--- src/rtl/rc4_keysearch_dispatcher.sv ---
// Interleaves the RC4 key space over NUM_CORES cores and stops all of them on the first hit.
// start->core_start 2 cycles, done->relaunch 1 cycle; cores are paced only by their own done pulses.
module rc4_keysearch_dispatcher #(
  parameter int NUM_CORES = 4,
  parameter int KEY_WIDTH = 24,
  parameter logic [KEY_WIDTH-1:0] KEY_MAX = 24'h3FFFFF
) (
  input  logic                           CLOCK_50,
  input  logic                           reset_n,
  input  logic                           start,
  output logic [NUM_CORES-1:0]           core_start,
  output logic [NUM_CORES*KEY_WIDTH-1:0] core_key,
  output logic [NUM_CORES-1:0]           core_abort,
  input  logic [NUM_CORES-1:0]           core_done,
  input  logic [NUM_CORES-1:0]           core_found,
  output logic                           busy,
  output logic                           found,
  output logic [KEY_WIDTH-1:0]           found_key,
  output logic                           exhausted
);

  localparam logic [KEY_WIDTH:0] KMAX_X = {1'b0, KEY_MAX};
  localparam logic [KEY_WIDTH:0] STEP_X = (KEY_WIDTH+1)'(NUM_CORES);

  typedef enum logic [2:0] {S_IDLE, S_LAUNCH, S_RUN, S_FOUND, S_EXHAUSTED} state_t;
  state_t state, state_nxt;

  logic [KEY_WIDTH-1:0] key_q   [NUM_CORES];
  logic [KEY_WIDTH-1:0] key_nxt [NUM_CORES];
  logic [NUM_CORES-1:0] active, retired, retired_nxt;
  logic [NUM_CORES-1:0] svc, hit, win, relaunch;
  logic [KEY_WIDTH:0]   sum;
  logic [KEY_WIDTH-1:0] win_key;
  logic                 all_retired;

  // Per-core servicing; the sum is one bit wider so the step past KEY_MAX cannot wrap.
  always_comb begin
    svc         = (state == S_RUN) ? (core_done & active) : '0;
    hit         = svc & core_found;
    win         = '0;
    win_key     = '0;
    key_nxt     = key_q;
    retired_nxt = retired;
    relaunch    = '0;
    sum         = '0;
    for (int c = NUM_CORES-1; c >= 0; c--) begin
      if (hit[c]) begin
        win      = '0;
        win[c]   = 1'b1;
        win_key  = key_q[c];
      end
    end
    for (int c = 0; c < NUM_CORES; c++) begin
      if (svc[c] && !core_found[c]) begin
        sum = {1'b0, key_q[c]} + STEP_X;
        if (sum <= KMAX_X) begin
          key_nxt[c]  = sum[KEY_WIDTH-1:0];
          relaunch[c] = 1'b1;
        end else begin
          retired_nxt[c] = 1'b1;
        end
      end
    end
    all_retired = &retired_nxt;
  end

  always_comb begin
    state_nxt = state;
    case (state)
      S_IDLE, S_FOUND, S_EXHAUSTED: if (start) state_nxt = S_LAUNCH;
      S_LAUNCH:                     state_nxt = S_RUN;
      S_RUN: begin
        if (|hit)             state_nxt = S_FOUND;
        else if (all_retired) state_nxt = S_EXHAUSTED;
      end
      default:                      state_nxt = S_IDLE;
    endcase
  end

  always_ff @(posedge CLOCK_50 or negedge reset_n) begin
    if (!reset_n) state <= S_IDLE;
    else          state <= state_nxt;
  end

  always_ff @(posedge CLOCK_50 or negedge reset_n) begin
    if (!reset_n) begin
      for (int c = 0; c < NUM_CORES; c++) key_q[c] <= '0;
      active     <= '0;
      retired    <= '0;
      core_start <= '0;
      core_abort <= '0;
      found      <= 1'b0;
      found_key  <= '0;
      exhausted  <= 1'b0;
    end else begin
      core_start <= '0;
      core_abort <= '0;
      case (state)
        S_IDLE, S_FOUND, S_EXHAUSTED: begin
          if (start) begin
            found     <= 1'b0;
            exhausted <= 1'b0;
            found_key <= '0;
            active    <= '0;
            for (int c = 0; c < NUM_CORES; c++) begin
              key_q[c]   <= KEY_WIDTH'(c);
              retired[c] <= ((KEY_WIDTH+1)'(c) > KMAX_X);
            end
          end
        end
        S_LAUNCH: begin
          core_start <= ~retired;
          active     <= ~retired;
        end
        S_RUN: begin
          if (|hit) begin
            found      <= 1'b1;
            found_key  <= win_key;
            core_abort <= active & ~win;
            active     <= '0;
          end else begin
            key_q      <= key_nxt;
            retired    <= retired_nxt;
            core_start <= relaunch;
            active     <= (active & ~svc) | relaunch;
            exhausted  <= all_retired;
          end
        end
        default: ;
      endcase
    end
  end

  for (genvar g = 0; g < NUM_CORES; g++) begin : g_key
    assign core_key[g*KEY_WIDTH +: KEY_WIDTH] = key_q[g];
  end

  assign busy = (state == S_LAUNCH) || (state == S_RUN);

endmodule

--- config.mk ---
export PLATFORM = ihp-sg13g2
export DESIGN_NAME = rc4_keysearch_dispatcher
export DESIGN_NICKNAME = d
export VERILOG_FILES = /design/src/rtl/rc4_keysearch_dispatcher.sv
export SDC_FILE = /design/constraint.sdc
export NUM_CORES = 1
export LEC_CHECK = 0
export BUFFER_PORTS_ARGS = -buffer_cell sg13g2_buf_1
export CAP_MARGIN = 20
export CORE_ASPECT_RATIO = 1.75
export CORE_UTILIZATION = 41
export CTS_CLUSTER_DIAMETER = 60
export DETAILED_ROUTE_END_ITERATION = 6
export PLACE_DENSITY = 0.71
export SLEW_MARGIN = 20
export SYNTH_ARGS = -nofsm -noshare
export SYNTH_HDL_FRONTEND = slang
export SYNTH_SLANG_ARGS = --single-unit
--- constraint.sdc ---
create_clock -name CLOCK_50 -period 1.9 [get_ports CLOCK_50]
set_clock_uncertainty 0.05 [all_clocks]
set_input_delay 0.285 -clock CLOCK_50 [delete_from_list [all_inputs] [get_ports CLOCK_50]]
set_output_delay 0.285 -clock CLOCK_50 [all_outputs]
set_load 0.01 [all_outputs]
==> flow_metrics.env, run 1 <==
export IMPL_run_status="complete, but fails checks"
export IMPL_violations="fanout limit"
export IMPL_vias=7614
export IMPL_layout_min_cycle_time_ps=1812
export IMPL_post_drt_wl_per_cell_um=32.96
export IMPL_place_inst=1059
export IMPL_clkSinkCount=134
export IMPL_die_w_um=173.2
export IMPL_globalRoute_totalOverflow=0
export IMPL_h_tree_depth=5
export IMPL_cts_repair_timing_setup_buffer_count=0
export IMPL_first_global_vias=7171
export IMPL_irDropWorstVdd_uv=8223
export IMPL_multi_input_comb_area_um2=6162
export IMPL_slew_viol_final=0
export IMPL_crit_type="reg2reg"
export IMPL_floorplan_core_area_um2=32810
export IMPL_end_kind="register"
export IMPL_grt_antenna_before_repair=0
export IMPL_drtAntennaViolNets=0
export IMPL_cts_buffers=49
export IMPL_setup_total_negative_slack_ps=0
export IMPL_worst_slew_pin_slew_ps=322.7
export IMPL_drv_fanout=1
export IMPL_synth_top_area_share_pct=47.90
export IMPL_wp_data_required_ps=2080
export IMPL_tapcell_inserted=0
export IMPL_fin_crit_sh_pct=95.38
export IMPL_synth_ff_latch_count=134
export IMPL_final_core_utilization_pct=50.53
export IMPL_gp_congestion=0.5217
export IMPL_top_level_ports=142
export IMPL_achievable_frequency_mhz=551.8
export IMPL_dp_hpwl_um=29380
export IMPL_die_h_um=276.9
export IMPL_synth_area_um2=13700
export IMPL_yosysMostFrequentCell="sg13g2_dfrbpq_1"
export IMPL_largest_driver_fanout_on_the_critical_path=7
export IMPL_drtPass1Iterations=6
export IMPL_antenna_diode_count=0
export IMPL_regArea_um2=6565
export IMPL_drt_iter0_markers=629
export IMPL_vias_per_cell=6.835
export IMPL_worst_slew_margin_rel_pct=87.13
export IMPL_worst_ep_arrival_time_ps=1990
export IMPL_maximum_clock_path_buffer_count=3
export IMPL_i_o_buffers=137
export IMPL_grt_first_pass_wirelength_um=54530
export IMPL_drt_wl_total_um=36720
export IMPL_yosys_top_cells_area="sg13g2_dfrbpq_1, sg13g2_nor2_1, sg13g2_o21ai_1"
export IMPL_final_setup_violation_count=0
export IMPL_cts_root_buffer="sg13g2_buf_8"
export IMPL_ys_top_cells_by_count="sg13g2_dfrbpq_1, sg13g2_nor2_1, sg13g2_o21ai_1"
export IMPL_clock_latency_ps=370
export IMPL_grt_start_max_net_pins=17
export IMPL_worstReg2RegStart="core_key[52]$_DFFE_PN0P_"
export IMPL_power_leakage_nw=1097
export IMPL_power_density_relative_to_cell_area_nw_per_um2=588.7
export IMPL_finish_net_count=1121
export IMPL_drv_max_cap_violation_count=0
export IMPL_synthToLayoutAreaGrowth_pct=20.97
export IMPL_synth_top_cell_by_area="sg13g2_dfrbpq_1"
export IMPL_core_rowCount=63
export IMPL_sequential_share_of_the_synthesized_area_pct=47.90
export IMPL_tritoncts="done"
export IMPL_fill_cells=1939
export IMPL_worst_setup_path_start_kind="register"
export IMPL_route_detailed_drc=0
export IMPL_area_of_the_die_um2=47950
export IMPL_synth_main_ff_cell="sg13g2_dfrbpq_1"
export IMPL_mapped_avg_cell_area_um2=16.03
export IMPL_initial_core_util_pct=41.77
export IMPL_path_clk_slew_ps=30
export IMPL_final_hold_violation_count=0
export IMPL_synth_cell_types=36
export IMPL_grt_setup_unrepaired="false"
export IMPL_final_layout_size_suffix_gt1_share_pct=7.181
export IMPL_synthesis_yosys_warnings=1
export IMPL_holdWs_ps=153.9
export IMPL_layout_cells_non_filler=1114
export IMPL_crit_path_start="core_key[52]$_DFFE_PN0P_"
export IMPL_min_delay_path_class="in2reg"
export IMPL_grt_use_total_pct=10.27
export IMPL_postSynthCellCount=855
export IMPL_timing_hold_worst_start="start"
[cells in the final DEF (no fill, tap or decap), drive strengths merged, types with 34 or more instances in the layout]
cell type,count
a21oi,41
buf,331
dfrbpq,134
nand2,50
nand2b,34
nand3,48
nand4,35
nor2,92
nor3,42
o21ai,57
[routing by layer]
metal / track usage, % / wire length, um / vias to the layer above / part of all wire (%)
Metal2: 27.71 / 18250 / 3546 / 50
Metal5: 0 / 11 / - / 0.030
Metal1: - / - / 3659 / -
Metal4: 0.8861 / 3300 / 4 / 9.0
Metal3: 14.23 / 15160 / 405 / 41
[state kept, by name (all words and copies together) (netlist names)]
signal      cells
state           3
exhausted       1
core_key       89
core_abort      4
retired         4
core_start      4
found           1
active          4
found_key      24
[area by class of cell]
class / count / share of cell area (%)
clock buffer: 49 / 9.073
clock inverter: 6 / 0.1970
inverter: 26 / 0.8537
multi-input combinational: 613 / 37.17
sequential: 134 / 39.60
tie: 4 / 0.1751
timing repair buffer: 282 / 12.94
[metrics by stage]
stage / instance area [um2] / total power, W / worst slack [ps]
after detailed placement: 15030 / 0.006232 / 77.90
after global placement: 15030 / 0.006205 / 106.4
after CTS: 16560 / 0.009764 / 66.84
final: 16580 / 0.009760 / 87.73
after global routing: 16580 / 0.01013 / 0.6968
after floorplan: 13730 / 0.005453 / 338.9
[report_power, final]
group / internal [W] / switching [W]
logic: 0.000615 / 0.00125
registers: 0.00423 / 0.000136
clock network: 0.00250 / 0.00103
total: 0.00735 / 0.00241
[logic make-up after synthesis]
group,count (synthesis),synth area share [%]
xor+xnor,22,2.330
compound gates,155,11.71
simple gates,423,29.12
other cells,1,0.05296
mux,13,1.721
flops,134,47.90
buf+inv,107,7.163
[worst paths after layout]
| kind | to | slack, ps | cells after the start |
|---|---|---|---|
| max | core_key[66]$_DFFE_PN0P_ | 90 | 8 |
| min | state[2]$_DFFE_PN0P_ | 150 | 3 |
| max reg2reg | core_key[66]$_DFFE_PN0P_ | 90 | 8 |
| min reg2reg | exhausted$_DFFE_PN0P_ | 230 | 2 |
| max in group asynchronous | core_key[88]$_DFFE_PN0P_ | 1030 | 3 |
| min in group asynchronous | core_key[79]$_DFFE_PN0P_ | 360 | 2 |
[worst max-delay path, stage by stage (launching register included)]
cell,delay (ps)
sg13g2_dfrbpq_1,270
sg13g2_nand4_1,300
sg13g2_nor4_2,240
sg13g2_a21oi_1,210
sg13g2_nand4_1,110
sg13g2_buf_1,150
sg13g2_buf_1,180
sg13g2_nor2_1,60
sg13g2_o21ai_1,100
[what timing repair did]
action / CTS / global route
resized for setup: 0 / 3
setup endpoints to repair: 0 / 12
hold buffers: 0 / 0
No activity file was read; power rests on OpenSTA's default activity.
==> run 2: changes to the inputs <==
Settings changed: ABC_CLOCK_PERIOD_IN_PS set to 1900, CORE_UTILIZATION 41 to 55, PLACE_DENSITY 0.71 to 0.89.
==> run 2 against run 1 <==
Net effect: the flow still finishes with violations (fanout limit); combinational power shrank 2%; sequential share of layout area shrank 0.11 points; clock power is essentially flat; sequential cell count is the same; die area shrank 22%; register-to-register slack is essentially flat; via count grew 4.4%; first-iteration DRC count grew 26%; non-clock buffer count grew 7; critical path depth grew 2; worst hold slack is essentially flat; setup slack is essentially flat.
==> flow_metrics.env, run 2 (synthesis results as in run 1) <==
export IMPL_pre_cts_ws_ps=81.81
export IMPL_achievable_frequency_mhz=551.6
export IMPL_tritoncts="done"
export IMPL_run_status="complete, but fails checks"
export IMPL_drtPass1Iterations=6
export IMPL_grt_first_pass_wirelength_um=54550
export IMPL_drt_iter0_markers=790
export IMPL_design_internal_power_w=0.007292
export IMPL_final_layout_size_suffix_gt1_share_pct=7.047
export IMPL_metal4_length_um=4813
export IMPL_cts_buffers=49
export IMPL_final_setup_violation_count=0
export IMPL_clock_latency_ps=370
export IMPL_worst_setup_path_start_kind="register"
export IMPL_gp_congestion=0.5948
export IMPL_globalRoute_totalOverflow=0
export IMPL_fin_crit_sh_pct=95.41
export IMPL_worst_slew_pin_slew_ps=368.5
export IMPL_layout_cells_most_common="sg13g2_buf_1"
export IMPL_worst_ep_arrival_time_ps=2000
export IMPL_layout_min_cycle_time_ps=1813
export IMPL_pwr_share_seq_pct=45.0
export IMPL_vias=7947
export IMPL_die_w_um=154.3
export IMPL_route_detailed_drc=0
export IMPL_grt_antenna_before_repair=0
export IMPL_endpoint_of_the_worst_hold_timing_path="state[2]$_DFFE_PN0P_"
export IMPL_vias_per_cell=7.089
export IMPL_tapcell_inserted=0
export IMPL_irDropWorstVdd_uv=15390
export IMPL_cts_root_buffer="sg13g2_buf_8"
export IMPL_critPathMaxStageDelay_ps=230
export IMPL_antenna_diode_count=0
export IMPL_first_global_vias=7453
export IMPL_maximum_clock_path_buffer_count=3
export IMPL_post_route_worst_setup_slack_ps=87.24
export IMPL_drt_wl_total_um=36390
export IMPL_power_share_clock_pct=36.3
export IMPL_metal2_length_um=17100
export IMPL_worst_r2r_cell_count=10
export IMPL_grt_start_max_net_pins=17
export IMPL_clkSinkCount=134
export IMPL_rr_endpoint="core_key[60]$_DFFE_PN0P_"
export IMPL_post_layout_total_power_w=0.009743
export IMPL_drv_max_cap_violation_count=0
export IMPL_worst_slew_margin_rel_pct=85.30
export IMPL_worstPathCellList="buf_1 > nor2b_1 > a22oi_1 > buf_1 > nor3_1 > nand4_1 > buf_8 > buf_2 > or4_1 > o21ai_1"
export IMPL_finish_net_count=1128
export IMPL_floorplan_core_area_um2=24300
export IMPL_crit_type="reg2reg"
export IMPL_grt_use_total_pct=12.98
export IMPL_timing_critical_path_slowest_stage_cell="sg13g2_nand4_1"
export IMPL_final_hold_violation_count=0
export IMPL_total_switching_power_w=0.002451
export IMPL_holdWs_ps=153.9
export IMPL_dp_hpwl_um=27310
export IMPL_hold_depth=3
export IMPL_initial_core_util_pct=56.40
export IMPL_min_delay_path_class="in2reg"
export IMPL_path_clk_slew_ps=20
export IMPL_drtAntennaViolNets=0
export IMPL_post_drt_wl_per_cell_um=32.47
export IMPL_largest_driver_fanout_on_the_critical_path=8
export IMPL_die_h_um=243.8
export IMPL_worstReg2RegStart="state[1]$_DFFE_PN0P_"
export IMPL_end_kind="register"
export IMPL_wp_data_required_ps=2080
export IMPL_power_density_relative_to_cell_area_nw_per_um2=586.1
export IMPL_area_of_the_die_um2=37630
export IMPL_core_rowCount=54
export IMPL_slew_viol_final=0
export IMPL_worst_path_most_repeated_cell="sg13g2_buf_1"
export IMPL_synthToLayoutAreaGrowth_pct=21.32
export IMPL_power_leakage_nw=594.6
export IMPL_drv_fanout=1
export IMPL_final_cell_mix="sg13g2_buf_1, sg13g2_dfrbpq_1, sg13g2_nor2_1"
export IMPL_swShare_pct=25.15
export IMPL_number_of_flip_flops_in_the_largest_register=89
export IMPL_top_level_ports=142
export IMPL_h_tree_depth=5
export IMPL_violations="fanout limit"
export IMPL_i_o_buffers=137
export IMPL_timing_reg2reg_setup_slack_ps=90
export IMPL_timing_hold_worst_start="start"
export IMPL_share_comb_of_total_power_pct=18.7
export IMPL_holdBufCountCts=0
export IMPL_metal3RoutedLength_um=14440
==> run 2: cell count changes in the layout (fill, tap and decap cells not counted) <==
| cell | change |
|---|---|
| sg13g2_buf_4 | -2 |
| sg13g2_buf_8 | -1 |
| sg13g2_buf_2 | -3 |
| sg13g2_nor2_2 | +2 |
| sg13g2_nor2_1 | -2 |
| sg13g2_nor4_2 | +1 |
| sg13g2_nor3_2 | +2 |
| sg13g2_nor4_1 | -1 |
| sg13g2_nor3_1 | -2 |
| sg13g2_buf_1 | +13 |
==> run 2: worst max-delay path: cells and delay by family, from the launching register on <==
family	cells	cell delay, ps
flip-flops	1	180
buffers and inverters	4	540
AND/OR/NAND/NOR	4	660
AO/OA/AOI/OAI	2	250
==> run 2: power groups by stage <==
stage | Sequential, W | Combinational (W) | Clock (W)
floorplan | 0.00441 | 0.00104 | 0
global placement | 0.00440 | 0.00166 | 0
detailed placement | 0.00441 | 0.00172 | 0
CTS | 0.00439 | 0.00176 | 0.00354
global route | 0.00441 | 0.00198 | 0.00368
finish | 0.00439 | 0.00182 | 0.00354
==> run 2: worst max-delay path by stage <==
stage / from / to / cells after the start
finish: state[1]$_DFFE_PN0P_ / core_key[60]$_DFFE_PN0P_ / 10
global route: state[0]$_DFFE_PN0P_ / core_key[45]$_DFFE_PN0P_ / 9
CTS: state[0]$_DFFE_PN0P_ / core_key[57]$_DFFE_PN0P_ / 7
detailed placement: state[0]$_DFFE_PN0P_ / core_key[3]$_DFFE_PN0P_ / 7
global placement: state[0]$_DFFE_PN0P_ / core_key[57]$_DFFE_PN0P_ / 7
floorplan: state[1]$_DFFE_PN0P_ / core_key[92]$_DFFE_PN0P_ / 11
==> run 2: layout make-up <==
class                           instances  area (um2)
Clock inverter                          6       32.66
Clock buffer                           49        1504
Timing Repair Buffer                  289        2159
Fill cell                            1110        7673
Sequential cell                       134        6565
Multi-Input combinational cell        613        6194
Tie cell                                4       29.03
Inverter                               26       141.5
==> run 2: metal layers <==
layer | share of wire [%] | vias up | global-route usage (%)
Metal1 | - | 3668 | -
Metal2 | 47 | 3650 | 34.01
Metal4 | 13 | 16 | 2.862
Metal5 | 0.10 | - | 0
Metal3 | 40 | 613 | 17.39
==> run 2: timing repair <==
item	4_1_cts	5_1_grt
gates resized for setup	0	7
hold endpoints to repair	0	0
setup endpoints to repair	0	31
setup buffers	0	4
==> run 2: stage by stage <==
stage          area [um2]  setup TNS [ps]  utilization [%]  cells
2_1_floorplan       13730               0                -    858
3_5_place_dp        15010               0            61.76   1062
5_1_grt             16630          -5.142            68.42   1121
4_1_cts             16540               0            68.09   1117
6_report            16630               0            68.42   1121
3_3_place_gp        15010               0            61.76   1062
